===== config.mk =====
export PLATFORM = ihp-sg13g2
export DESIGN_NAME = sdram_arbiter
export DESIGN_NICKNAME = d
export VERILOG_FILES = /design/src/rtl/sdram_arbiter.sv
export SDC_FILE = /design/constraint.sdc
export NUM_CORES = 1
export LEC_CHECK = 0
export ABC_AREA = 1
export BUFFER_PORTS_ARGS = -buffer_cell sg13g2_buf_2
export CAP_MARGIN = 25
export CELL_PAD_IN_SITES_DETAIL_PLACEMENT = 0
export CELL_PAD_IN_SITES_GLOBAL_PLACEMENT = 1
export CORE_MARGIN = 20
export CORE_UTILIZATION = 41
export CTS_BUF_LIST = sg13g2_buf_4
export DETAILED_ROUTE_END_ITERATION = 10
export GPL_ROUTABILITY_DRIVEN = 0
export MAX_ROUTING_LAYER = Metal4
export PLACE_DENSITY = 0.92
export SLEW_MARGIN = 20
export SYNTH_ARGS = -nofsm -noshare
export SYNTH_HDL_FRONTEND = slang
export SYNTH_SLANG_ARGS = --single-unit

===== constraint.sdc =====
create_clock -name clk -period 3.35 [get_ports clk]
set_clock_uncertainty 0.2 [all_clocks]
set_input_delay 0 -clock clk [delete_from_list [all_inputs] [get_ports clk]]
set_output_delay 0 -clock clk [all_outputs]
set_load 0.03 [all_outputs]

===== src/rtl/sdram_arbiter.sv =====
// rtl/sdram_arbiter.sv - two-port arbiter serialising m0/m1 requests onto the SDRAM controller host port
// Define SDRAM_ARB_ROUND_ROBIN_EN for round-robin contention; default build gives m0 fixed priority.
module sdram_arbiter #(
   parameter int HADDR_WIDTH = 24,
   parameter int DATA_WIDTH  = 16
) (
   input  logic                   clk,
   input  logic                   rst,
   input  logic                   m0_wr_req,
   input  logic                   m0_rd_req,
   input  logic [HADDR_WIDTH-1:0] m0_addr,
   input  logic [DATA_WIDTH-1:0]  m0_wr_data,
   output logic                   m0_ack,
   output logic [DATA_WIDTH-1:0]  m0_rd_data,
   output logic                   m0_rd_valid,
   input  logic                   m1_wr_req,
   input  logic                   m1_rd_req,
   input  logic [HADDR_WIDTH-1:0] m1_addr,
   input  logic [DATA_WIDTH-1:0]  m1_wr_data,
   output logic                   m1_ack,
   output logic [DATA_WIDTH-1:0]  m1_rd_data,
   output logic                   m1_rd_valid,
   output logic                   ctl_wr_enable,
   output logic                   ctl_rd_enable,
   output logic [HADDR_WIDTH-1:0] ctl_addr,
   output logic [DATA_WIDTH-1:0]  ctl_wr_data,
   input  logic                   ctl_busy,
   input  logic [DATA_WIDTH-1:0]  ctl_rd_data,
   input  logic                   ctl_rd_ready
);
   localparam logic [1:0] S_IDLE      = 2'd0;
   localparam logic [1:0] S_ISSUE     = 2'd1;
   localparam logic [1:0] S_WAIT_BUSY = 2'd2;
   localparam logic [1:0] S_WAIT_DONE = 2'd3;

   logic [1:0]             r_state;
   logic                   r_op_wr;
   logic                   r_owner;
   logic                   r_rd_seen;
   logic [3:0]             r_wait_cnt;
   logic [HADDR_WIDTH-1:0] r_ctl_addr;
   logic [DATA_WIDTH-1:0]  r_ctl_wr_data;
   logic [DATA_WIDTH-1:0]  r_m0_rd_data;
   logic [DATA_WIDTH-1:0]  r_m1_rd_data;
   logic                   r_m0_rd_valid;
   logic                   r_m1_rd_valid;

   logic w_m0_req;
   logic w_m1_req;
   logic w_grant;
   logic w_winner;
   logic w_win_wr;
   logic w_rd_ret;

   assign w_m0_req = m0_wr_req | m0_rd_req;
   assign w_m1_req = m1_wr_req | m1_rd_req;
   assign w_grant  = (r_state == S_IDLE) && (w_m0_req || w_m1_req) && !ctl_busy;

`ifdef SDRAM_ARB_ROUND_ROBIN_EN
   // r_last_grant holds the owner of the previous grant; contention goes to the other port
   logic r_last_grant;

   assign w_winner = (w_m0_req && w_m1_req) ? ~r_last_grant : w_m1_req;

   always_ff @(posedge clk) begin
      if (rst) begin
         r_last_grant <= 1'b1;
      end else if (w_grant) begin
         r_last_grant <= w_winner;
      end
   end
`else
   assign w_winner = ~w_m0_req & w_m1_req;
`endif

   // write beats read when one port raises both
   assign w_win_wr = w_winner ? m1_wr_req : m0_wr_req;
   assign w_rd_ret = (r_state == S_WAIT_DONE) && !r_op_wr && !r_rd_seen && ctl_rd_ready;

   always_ff @(posedge clk) begin
      if (rst) begin
         r_state       <= S_IDLE;
         r_op_wr       <= 1'b0;
         r_owner       <= 1'b0;
         r_rd_seen     <= 1'b0;
         r_wait_cnt    <= 4'd0;
         r_ctl_addr    <= '0;
         r_ctl_wr_data <= '0;
         r_m0_rd_data  <= '0;
         r_m1_rd_data  <= '0;
         r_m0_rd_valid <= 1'b0;
         r_m1_rd_valid <= 1'b0;
      end else begin
         r_m0_rd_valid <= 1'b0;
         r_m1_rd_valid <= 1'b0;
         case (r_state)
            S_IDLE: begin
               if (w_grant) begin
                  r_state       <= S_ISSUE;
                  r_owner       <= w_winner;
                  r_op_wr       <= w_win_wr;
                  r_ctl_addr    <= w_winner ? m1_addr : m0_addr;
                  r_ctl_wr_data <= w_winner ? m1_wr_data : m0_wr_data;
               end
            end
            S_ISSUE: begin
               r_state    <= S_WAIT_BUSY;
               r_wait_cnt <= 4'd0;
               r_rd_seen  <= 1'b0;
            end
            S_WAIT_BUSY: begin
               // give up after 15 cycles without busy and treat the command as complete
               if (ctl_busy) begin
                  r_state <= S_WAIT_DONE;
               end else if (r_wait_cnt == 4'd14) begin
                  r_state <= S_IDLE;
               end else begin
                  r_wait_cnt <= r_wait_cnt + 4'd1;
               end
            end
            S_WAIT_DONE: begin
               if (r_op_wr) begin
                  if (!ctl_busy) begin
                     r_state <= S_IDLE;
                  end
               end else begin
                  if (w_rd_ret) begin
                     r_rd_seen <= 1'b1;
                     if (r_owner) begin
                        r_m1_rd_data  <= ctl_rd_data;
                        r_m1_rd_valid <= 1'b1;
                     end else begin
                        r_m0_rd_data  <= ctl_rd_data;
                        r_m0_rd_valid <= 1'b1;
                     end
                  end
                  if ((r_rd_seen || ctl_rd_ready) && !ctl_busy) begin
                     r_state <= S_IDLE;
                  end
               end
            end
            default: r_state <= S_IDLE;
         endcase
      end
   end

   assign ctl_wr_enable = (r_state == S_ISSUE) &&  r_op_wr;
   assign ctl_rd_enable = (r_state == S_ISSUE) && !r_op_wr;
   assign m0_ack        = (r_state == S_ISSUE) && !r_owner;
   assign m1_ack        = (r_state == S_ISSUE) &&  r_owner;
   assign ctl_addr      = r_ctl_addr;
   assign ctl_wr_data   = r_ctl_wr_data;
   assign m0_rd_data    = r_m0_rd_data;
   assign m1_rd_data    = r_m1_rd_data;
   assign m0_rd_valid   = r_m0_rd_valid;
   assign m1_rd_valid   = r_m1_rd_valid;
endmodule

==> reports/results.ini, run 1 <==
[yosys]
synth_area_per_cell_um2 = 15.3
post_synth_num_cell_types = 18
synth_seq_area_share_pct = 55.3
synth_cells = 482
yosysWarnings = 1
synth-seq-cells = 83
synthesis.area_mm2 = 0.00735

[critical_path]
endpoint_kind = register
critPathLaunchType = primary input
setup.worst_path.class = in -> reg
cp_max_fo = 8
worstPathArrival_ps = 2310
reg2regPathDepth = 9
required_ps = 3330

[final_layout]
final_cell_mix = buf_2 (181), dlygate4sd3_1 (108), dfrbpq_1 (83), tiehi (83), a21oi_1 (82)
final_cells = 897
synthToLayoutAreaGrowth_pct = 59.4
layout-drive-gt1-share_pct = 22.7
fillers = 839
nets = 990
layout_commonest_cell = buf_2
antenna_cells = 0

[clocking]
cts_tree = done
ctsHtreeMaxLevel = 4
clock_path_buffers = 2
numCtsBuffers = 17
clock_sinks = 83
clkLatencyLatePin_ps = 290
root_buffer = buf_4
clk_pin_slew_ps = 50

[floorplan]
die_w_um = 174
start_util_pct = 42.9
rows = 34
core_area_mm2 = 0.0171
die_area_mm2 = 0.0302
tap_cells = 0
ios = 182
die_h_um = 174

[flow_run]
drv_cap = 0

[sta]
max-slew-margin-rel_pct = 90.1
fin_crit_ps = 2340
rsz0062_at_grt = false
drv_slew = 0
setup_violations = 0
setup_tns_ps = 0
worst_pin_slew_ps = 248
min_period_over_period_pct = 69.7
drv_fanout = 1
finalHoldViolations = 0
setup_ws_ps = 1010
fmax_mhz = 428

[routing]
avgRoutedWirePerCell_um = 22.5
wl_metal2_mm = 10.8
drt-initial-drc-count = 161
wl_mm = 20.2
wl_metal3_mm = 9.00
dr_wl_metal4_um = 373
routed.top_layer = Metal4
vias_per_cell = 4.88
via_count = 4373
firstDrtPassIters = 4
drcViolationCount = 0
ant_nets = 0

[grt]
gr-total-overflow = 0
antenna_found_initial = 0
grt_use_total_pct = 12.4
grt_pass1_wl_mm = 30.8
grt_max_degree = 17
grt_pass1_vias = 4612

[power]
power.leakage_nw = 426
peakVddDrop_v = 0.00263
powerDensity_mw_per_mm2 = 246

[status]
status = finished, violations left
violations = max-fanout violations

[place]
dp_cells = 759
dp_hpwl_mm = 15.3
io_buffer_count = 181
pre_cts_ws_ps = 1710

[min_path]
hold_path_depth = 3
hold_class = in -> reg

==> synthesized netlist by cell type, drive strengths merged <==
| master | count | area (µm²) |
|---|---|---|
| dfrbpq | 83 | 4070 |
| a21oi | 82 | 744 |
| o21ai | 77 | 699 |
| nor2 | 56 | 406 |
| nand2 | 54 | 403 |
| inv | 46 | 252 |
| nor2b | 44 | 399 |
| buf | 32 | 287 |
| nand3 | 3 | 27.2 |
| nand2b | 1 | 9.07 |
| nor3 | 1 | 16.3 |
| nor4 | 1 | 21.8 |
| tiehi | 1 | 7.26 |
| xnor2 | 1 | 14.5 |
==> timing repair <==
action | in CTS | in global routing
hold endpoints to repair | 83 | 0
setup buffers | 0 | 0
hold buffers | 108 | 0
gates resized for setup | 0 | 0
==> cell families (layout without fill, tap and decap cells) <==
kind of cell | Yosys count | after routing | share of synthesized area [%]
compound gates | 159 | 159 | 19.6
buf+inv | 78 | 411 | 7.33
flops | 83 | 83 | 55.3
xor+xnor | 1 | 1 | 0.197
other cells | 1 | 83 | 0.0987
simple gates | 160 | 160 | 17.4
==> per-stage QoR <==
stage | utilization (%) | instance area (µm²) | power, mW | hold WS (ps)
after floorplan | - | 7950 | 2.01 | -147
after global placement | 56.2 | 9640 | 2.24 | -27.3
after detailed placement | 56.2 | 9640 | 2.25 | -22.5
after CTS | 68.3 | 11700 | 2.88 | 59.9
after global routing | 68.3 | 11700 | 3.01 | 57.7
final | 68.3 | 11700 | 2.88 | 62.8
==> worst max-delay path, cell delays in order <==
cell	delay, ps
dlygate4sd3_1	360
buf_2	80
nand2b_1	100
dlygate4sd3_1	400
o21ai_1	220
buf_1	230
buf_1	170
buf_1	200
nor2_1	80
a21oi_1	90
dlygate4sd3_1	380
==> routing by layer <==
metal / vias to the layer above / global-route usage, %
Metal5: - / -
Metal4: 0 / 0
Metal3: 85 / 14.2
Metal2: 1928 / 22.5
Metal1: 2360 / -
==> sequential cells by signal (all words and copies together) (netlist names) <==
register	cells
ctl_addr	24
ctl_wr_data	16
m0_rd_data	16
m0_rd_valid	1
m1_rd_data	16
m1_rd_valid	1
r_op_wr	1
r_owner	1
r_rd_seen	1
r_state	2
r_wait_cnt	4
==> power by group <==
group / internal [mW] / switching (mW) / total (mW)
logic: 0.401 / 0.434 / 0.834
clock network: 0.197 / 0.236 / 0.433
registers: 1.54 / 0.0657 / 1.61
==> layout make-up <==
| class | count | area [µm²] | share of cell area, % |
|---|---|---|---|
| clock buffers | 17 | 247 | 2.11 |
| inverters | 46 | 252 | 2.15 |
| repair buffers | 335 | 3740 | 31.9 |
| multi-input cells | 320 | 2740 | 23.4 |
| clock inverters | 13 | 70.8 | 0.604 |
| flip-flops and latches | 83 | 4070 | 34.7 |
| tie cells | 83 | 602 | 5.14 |
==> path summary, 6_finish.rpt <==
kind,start,end,slack [ps]
worst min-delay path,rst,r_state[0],60
worst max-delay path,m1_rd_req,ctl_wr_data[4],1010
worst max register to register,r_state[1],ctl_addr[14],1310
worst min register to register,m0_rd_data[8],m0_rd_data[8],90
Note: power is estimated with default switching activity, not from simulation.
==> run 2, diff against run 1 <==
--- a/config.mk
+++ b/config.mk
@@ -11,12 +11,12 @@
 export CELL_PAD_IN_SITES_DETAIL_PLACEMENT = 0
 export CELL_PAD_IN_SITES_GLOBAL_PLACEMENT = 1
 export CORE_MARGIN = 20
-export CORE_UTILIZATION = 41
+export CORE_UTILIZATION = 38
 export CTS_BUF_LIST = sg13g2_buf_4
 export DETAILED_ROUTE_END_ITERATION = 10
 export GPL_ROUTABILITY_DRIVEN = 0
 export MAX_ROUTING_LAYER = Metal4
-export PLACE_DENSITY = 0.92
+export PLACE_DENSITY = 0.86
 export SLEW_MARGIN = 20
 export SYNTH_ARGS = -nofsm -noshare
 export SYNTH_HDL_FRONTEND = slang
==> constraint.sdc (replaced) <==
create_clock -name clk -period 2.4 [get_ports clk]
set_clock_uncertainty 0.2 [all_clocks]
set_input_delay 0 -clock clk [delete_from_list [all_inputs] [get_ports clk]]
set_output_delay 0 -clock clk [all_outputs]
set_load 0.03 [all_outputs]
==> run 2 against run 1 <==
Net effect:
- the run still ends with max-fanout violations unresolved
- global-route usage decreased by 0.97 points
- core utilization shrank 6.4 points
- critical endpoint is now ctl_wr_data[15]
- hold slack better by 14 ps
- highest routed layer unchanged
- combinational power is 40% higher
- via count fell by 2.2%
- non-clock buffer count is 3 lower
- register-to-register slack worse by 860 ps
==> reports/results.ini, run 2 (same netlist as run 1, synthesis figures left out) <==
[grt]
grt_max_degree = 17  ; unchanged
antenna_found_initial = 0  ; unchanged
gr-total-overflow = 0  ; unchanged
grt_use_total_pct = 11.5  ; was 12.4%
grt_pass1_wl_mm = 30.0  ; was 30.8 mm
grt_pass1_vias = 4695  ; was 4612

[status]
violations = max-fanout violations  ; unchanged
status = finished, violations left  ; unchanged

[critical_path]
required_ps = 2370  ; was 3330 ps
crit_slowest_cell = dlygate4sd3_1  ; unchanged
worstPathArrival_ps = 2250  ; was 2310 ps
endpoint_kind = register  ; unchanged
cp_max_fo = 8  ; unchanged
crit_family = buffers and inverters  ; unchanged
setup.worst_path.class = in -> reg  ; unchanged
slowest_delay_ps = 390  ; was 400 ps
critPathLaunchType = primary input  ; unchanged
cp_cell_sequence = dlygate4sd3_1, buf_2, nand2b_1, dlygate4sd3_1, o21ai_1, buf_2, buf_2, buf_1, buf_1, nor2_1, a21oi_1, dlygate4sd3_1  ; was dlygate4sd3_1, buf_2, nand2b_1, dlygate4sd3_1, o21ai_1, buf_1, buf_1, buf_1, nor2_1, a21oi_1, dlygate4sd3_1
path_buf_inv = 8  ; was 7

[place]
dp_hpwl_mm = 15.2  ; was 15.3 mm
io_buffer_count = 181  ; unchanged

[sta]
fin_crit_ps = 2280
fmax_mhz = 439
drv_slew = 0  ; unchanged
setup_tns_ps = 0  ; unchanged
setup_violations = 0  ; unchanged
worst_pin_slew_ps = 203  ; was 248 ps
max-slew-margin-rel_pct = 91.9  ; was 90.1%
rsz0062_at_grt = false  ; unchanged
finalHoldViolations = 0  ; unchanged
min_period_over_period_pct = 94.9
drv_fanout = 1  ; unchanged

[final_layout]
layout_commonest_cell = buf_2  ; unchanged
nets = 987  ; was 990
fillers = 985  ; was 839
final_cell_mix = buf_2 (184), dlygate4sd3_1 (106), dfrbpq_1 (83), tiehi (83), a21oi_1 (82)  ; was buf_2 (181), dlygate4sd3_1 (108), dfrbpq_1 (83), tiehi (83), a21oi_1 (82)
layout-drive-gt1-share_pct = 23.3  ; was 22.7%
largest_reg_flops = 24  ; unchanged
post-route-util_pct = 61.9  ; was 68.3%
synthToLayoutAreaGrowth_pct = 59.0  ; was 59.4%
antenna_cells = 0  ; unchanged

[routing]
dr_wl_metal4_um = 216  ; was 373 µm
via_count = 4277  ; was 4373
avgRoutedWirePerCell_um = 21.7  ; was 22.5 µm
routed.top_layer = Metal4  ; unchanged
wl_mm = 19.4  ; was 20.2 mm
firstDrtPassIters = 4  ; unchanged
wl_metal3_mm = 8.63  ; was 9.00 mm
drt-initial-drc-count = 143  ; was 161
wl_metal2_mm = 10.5  ; was 10.8 mm
vias_per_cell = 4.78  ; was 4.88
drcViolationCount = 0  ; unchanged
ant_nets = 0  ; unchanged

[clocking]
clk_pin_slew_ps = 50  ; about the same
numCtsBuffers = 17  ; unchanged
ctsHtreeMaxLevel = 4  ; unchanged
clock_sinks = 83  ; unchanged
cts_tree = done  ; unchanged
clock_path_buffers = 2  ; unchanged
root_buffer = buf_4  ; unchanged
clkLatencyLatePin_ps = 280  ; was 290 ps

[power]
powerDensity_mw_per_mm2 = 343  ; was 246 mW/mm²
peakVddDrop_v = 0.00453  ; was 0.00263 V
power.leakage_nw = 535  ; was 426 nW

[floorplan]
ios = 182  ; unchanged
core_area_mm2 = 0.0189  ; was 0.0171 mm²
die_h_um = 179  ; was 174 µm
die_w_um = 179  ; was 174 µm
tap_cells = 0  ; unchanged
die_area_mm2 = 0.0321  ; was 0.0302 mm²
start_util_pct = 38.9  ; was 42.9%
rows = 36  ; was 34

[flow_run]
drv_cap = 0  ; unchanged

[min_path]
hold_class = in -> reg  ; unchanged

[run 2: changes by cell type in the layout (fill, tap and decap cells not counted), sizes merged]
cell,before,now
buf,244,243
dlygate4sd3,108,106
[run 2: power breakdown]
| part | internal, mW | switching, mW |
|---|---|---|
| registers | 2.16 | 0.0888 |
| clock network | 0.275 | 0.326 |
| logic | 0.563 | 0.602 |
| total | 2.99 | 1.02 |
[run 2: path summary, 6_finish.rpt]
path / to / start / cells past startpoint / slack [ps]
max: ctl_wr_data[15] / m1_rd_req / 12 / 120
min: m0_rd_valid / rst / 3 / 80
max reg2reg: ctl_addr[1] / r_state[1] / 9 / 450
min reg2reg: m0_rd_data[8] / m0_rd_data[8] / 2 / 90
[run 2: repair_timing]
action | in CTS | in global routing
gates resized for setup | 0 | 3
setup buffers | 0 | 1
endpoints found under the hold margin | 83 | 0
endpoints found under the setup margin | 0 | 14
hold buffers | 106 | 0
[run 2: through the flow]
| stage | hold WS (ps) | instances | total power [mW] | setup WS, ps | cell area [µm²] |
|---|---|---|---|---|---|
| after floorplan | -147 | 564 | 2.80 | 1270 | 7950 |
| after global placement | -27.2 | 757 | 3.13 | 827 | 9620 |
| after detailed placement | -24.3 | 757 | 3.14 | 747 | 9620 |
| after CTS | 59.2 | 893 | 4.02 | 39.6 | 11700 |
| after global routing | 62.6 | 894 | 4.20 | 8.75 | 11700 |
| final | 76.6 | 894 | 4.01 | 121 | 11700 |
[run 2: metal layers]
metal / track usage, % / vias up
Metal1: - / 2360
Metal2: 20.7 / 1874
Metal3: 13.2 / 43
Metal4: 0 / 0
Metal5: - / -
[run 2: worst register-to-register path: cells and delay by family (launching register included)]
family / cells / stage delay [ps]
AO/OA/AOI/OAI: 2 / 210
AND/OR/NAND/NOR: 2 / 230
flip-flops: 1 / 240
buffers and inverters: 5 / 960
[run 2: cell type report]
cell class	count	area (µm²)	area share, %
flip-flops and latches	83	4070	34.8
repair buffers	332	3710	31.7
multi-input cells	320	2740	23.5
tie cells	83	602	5.15
inverters	46	252	2.16
clock buffers	17	247	2.11
clock inverters	13	70.8	0.605
==> run 3, diff against run 2 <==
--- a/config.mk
+++ b/config.mk
@@ -6,17 +6,17 @@
 export NUM_CORES = 1
 export LEC_CHECK = 0
 export ABC_AREA = 1
-export BUFFER_PORTS_ARGS = -buffer_cell sg13g2_buf_2
 export CAP_MARGIN = 25
 export CELL_PAD_IN_SITES_DETAIL_PLACEMENT = 0
 export CELL_PAD_IN_SITES_GLOBAL_PLACEMENT = 1
 export CORE_MARGIN = 20
-export CORE_UTILIZATION = 38
+export CORE_UTILIZATION = 48
 export CTS_BUF_LIST = sg13g2_buf_4
 export DETAILED_ROUTE_END_ITERATION = 10
+export DONT_BUFFER_PORTS = 1
 export GPL_ROUTABILITY_DRIVEN = 0
 export MAX_ROUTING_LAYER = Metal4
-export PLACE_DENSITY = 0.86
+export PLACE_DENSITY = 0.87
 export SLEW_MARGIN = 20
 export SYNTH_ARGS = -nofsm -noshare
 export SYNTH_HDL_FRONTEND = slang
==> constraint.sdc (replaced) <==
create_clock -name clk -period 2.55 [get_ports clk]
set_clock_uncertainty 0.2 [all_clocks]
set_input_delay 0 -clock clk [delete_from_list [all_inputs] [get_ports clk]]
set_output_delay 0 -clock clk [all_outputs]
set_load 0.03 [all_outputs]
==> run 3 against run 2 <==
Net effect:
- non-clock buffer count shrank 151
- via count shrank 6.1%
- combinational power shrank 35%
- critical path depth grew 1
- the flow still finishes with violations (max-fanout violations)
- sequential share of layout area grew 3.9 points
- final area shrank 10%
- clock-buffer cell count is the same
- core utilization grew 8.6 points
- first-iteration DRC count grew 38%
- critical path type unchanged
- register-to-register slack gained 140 ps
==> reports/results.ini, run 3 (same netlist as run 1, synthesis figures left out) <==
[routing]
vias_per_cell = 5.41  ; was 4.78
drcViolationCount = 0  ; unchanged
drt-initial-drc-count = 197  ; was 143
avgRoutedWirePerCell_um = 25.5  ; was 21.7 µm
firstDrtPassIters = 4  ; unchanged
wl_mm = 18.9  ; was 19.4 mm
via_count = 4017  ; was 4277
ant_nets = 0  ; unchanged

[critical_path]
critPathLaunchType = primary input  ; unchanged
endpoint_kind = register  ; unchanged
worstPathArrival_ps = 2390  ; was 2250 ps
required_ps = 2510  ; was 2370 ps
cp_max_fo = 8  ; unchanged
setup.worst_path.class = in -> reg  ; unchanged

[sta]
max-slew-margin-rel_pct = 86.9  ; was 91.9%
finalHoldViolations = 0  ; unchanged
worst_pin_slew_ps = 328  ; was 203 ps
holdWs_ps = 49.6  ; was 76.6 ps
rsz0062_at_grt = false  ; unchanged
drv_fanout = 1  ; unchanged
fin_crit_ps = 2430
min_period_over_period_pct = 95.2
setup_violations = 0  ; unchanged
drv_slew = 0  ; unchanged
fmax_mhz = 412
setup_ws_ps = 123  ; was 121 ps
setup_tns_ps = 0  ; unchanged

[place]
pre_cts_ws_ps = 946  ; was 747 ps
post_dp_cell_area_mm2 = 0.00800  ; was 0.00962 mm²
dp_cells = 578  ; was 757
dp_hpwl_mm = 13.2  ; was 15.2 mm
io_buffer_count = 0  ; was 181

[final_layout]
final_cells = 743  ; was 894
nets = 836  ; was 987
layout-drive-gt1-share_pct = 3.50  ; was 23.3%
final_cell_mix = dlygate4sd3_1 (133), dfrbpq_1 (83), tiehi (83)  ; was buf_2 (184), dlygate4sd3_1 (106), dfrbpq_1 (83), tiehi (83), a21oi_1 (82)
fillers = 691  ; was 985
synthToLayoutAreaGrowth_pct = 43.1  ; was 59.0%
layout_commonest_cell = dlygate4sd3_1  ; was buf_2
post-route-util_pct = 70.5  ; was 61.9%
antenna_cells = 0  ; unchanged
stdcell_area_mm2 = 0.0105  ; was 0.0117 mm²
largest_reg_flops = 24  ; unchanged

[clocking]
ctsHtreeMaxLevel = 4  ; unchanged
numCtsBuffers = 17  ; unchanged
root_buffer = buf_4  ; unchanged
clock_sinks = 83  ; unchanged
cts_tree = done  ; unchanged
clkLatencyLatePin_ps = 290  ; was 280 ps
clock_path_buffers = 2  ; unchanged
clk_pin_slew_ps = 50  ; about the same

[floorplan]
die_h_um = 164  ; was 179 µm
tap_cells = 0  ; unchanged
rows = 32  ; was 36
ios = 182  ; unchanged
core_area_mm2 = 0.0149  ; was 0.0189 mm²
die_w_um = 164  ; was 179 µm
start_util_pct = 49.3  ; was 38.9%
die_area_mm2 = 0.0268  ; was 0.0321 mm²

[min_path]
hold_class = in -> reg  ; unchanged

[power]
peakVddDrop_v = 0.00474  ; was 0.00453 V
power.leakage_nw = 352  ; was 535 nW
p_total_mw = 3.63  ; was 4.01 mW
powerDensity_mw_per_mm2 = 345  ; was 343 mW/mm²

[grt]
grt_pass1_wl_mm = 28.5  ; was 30.0 mm
antenna_found_initial = 0  ; unchanged
grt_max_degree = 17  ; unchanged
gr-total-overflow = 0  ; unchanged
grt_pass1_vias = 3968  ; was 4695
grt_use_total_pct = 13.3  ; was 11.5%

[status]
violations = max-fanout violations  ; unchanged
status = finished, violations left  ; unchanged

[flow_run]
drv_cap = 0  ; unchanged

## run 3: cell count changes in the layout (fill, tap and decap cells not counted), sizes merged
cell / previous run / this run
buf: 243 / 65
dlygate4sd3: 106 / 133
## run 3: critical path, cell delays in order
cell and delay [ps]:
dlygate4sd3_1 370, inv_1 40, nand2_1 50, dlygate4sd3_1 400, nor2b_2 80, buf_8 100
buf_1 130, buf_2 140, buf_1 160, nand2_1 70, dlygate4sd3_1 390, a21oi_1 70
dlygate4sd3_1 390
## run 3: final cells by class
type	instances	area [µm²]	area share, %
clock buffers	17	247	2.35
clock inverters	13	70.8	0.673
inverters	46	252	2.40
multi-input cells	320	2740	26.1
flip-flops and latches	83	4070	38.7
tie cells	83	602	5.73
repair buffers	181	2540	24.1
## run 3: what timing repair did
item | in CTS | in global routing
hold buffers | 123 | 10
setup buffers | 0 | 2
endpoints found under the hold margin | 83 | 19
gates resized for setup | 0 | 1
setup endpoints to repair | 0 | 11
## run 3: layer usage
layer / global-route usage (%) / up-vias / routed length (µm)
Metal5: - / - / 0
Metal4: 0.533 / 0 / 725
Metal3: 13.4 / 111 / 7740
Metal2: 25.8 / 1842 / 10500
Metal1: - / 2064 / -
## run 3: path summary, 6_finish.rpt
kind,cells after the start,to,start,slack (ps)
max reg2reg,8,ctl_wr_data[4],r_state[1],590
min reg2reg,2,r_wait_cnt[2],r_wait_cnt[2],100
min,3,m0_rd_data[7],ctl_rd_data[7],50
max,13,ctl_wr_data[9],m0_wr_req,120
## run 3: power breakdown
| part | switching [mW] | internal [mW] | total (mW) |
|---|---|---|---|
| Clock | 0.306 | 0.259 | 0.565 |
| Combinational | 0.351 | 0.408 | 0.760 |
| Sequential | 0.278 | 2.03 | 2.31 |
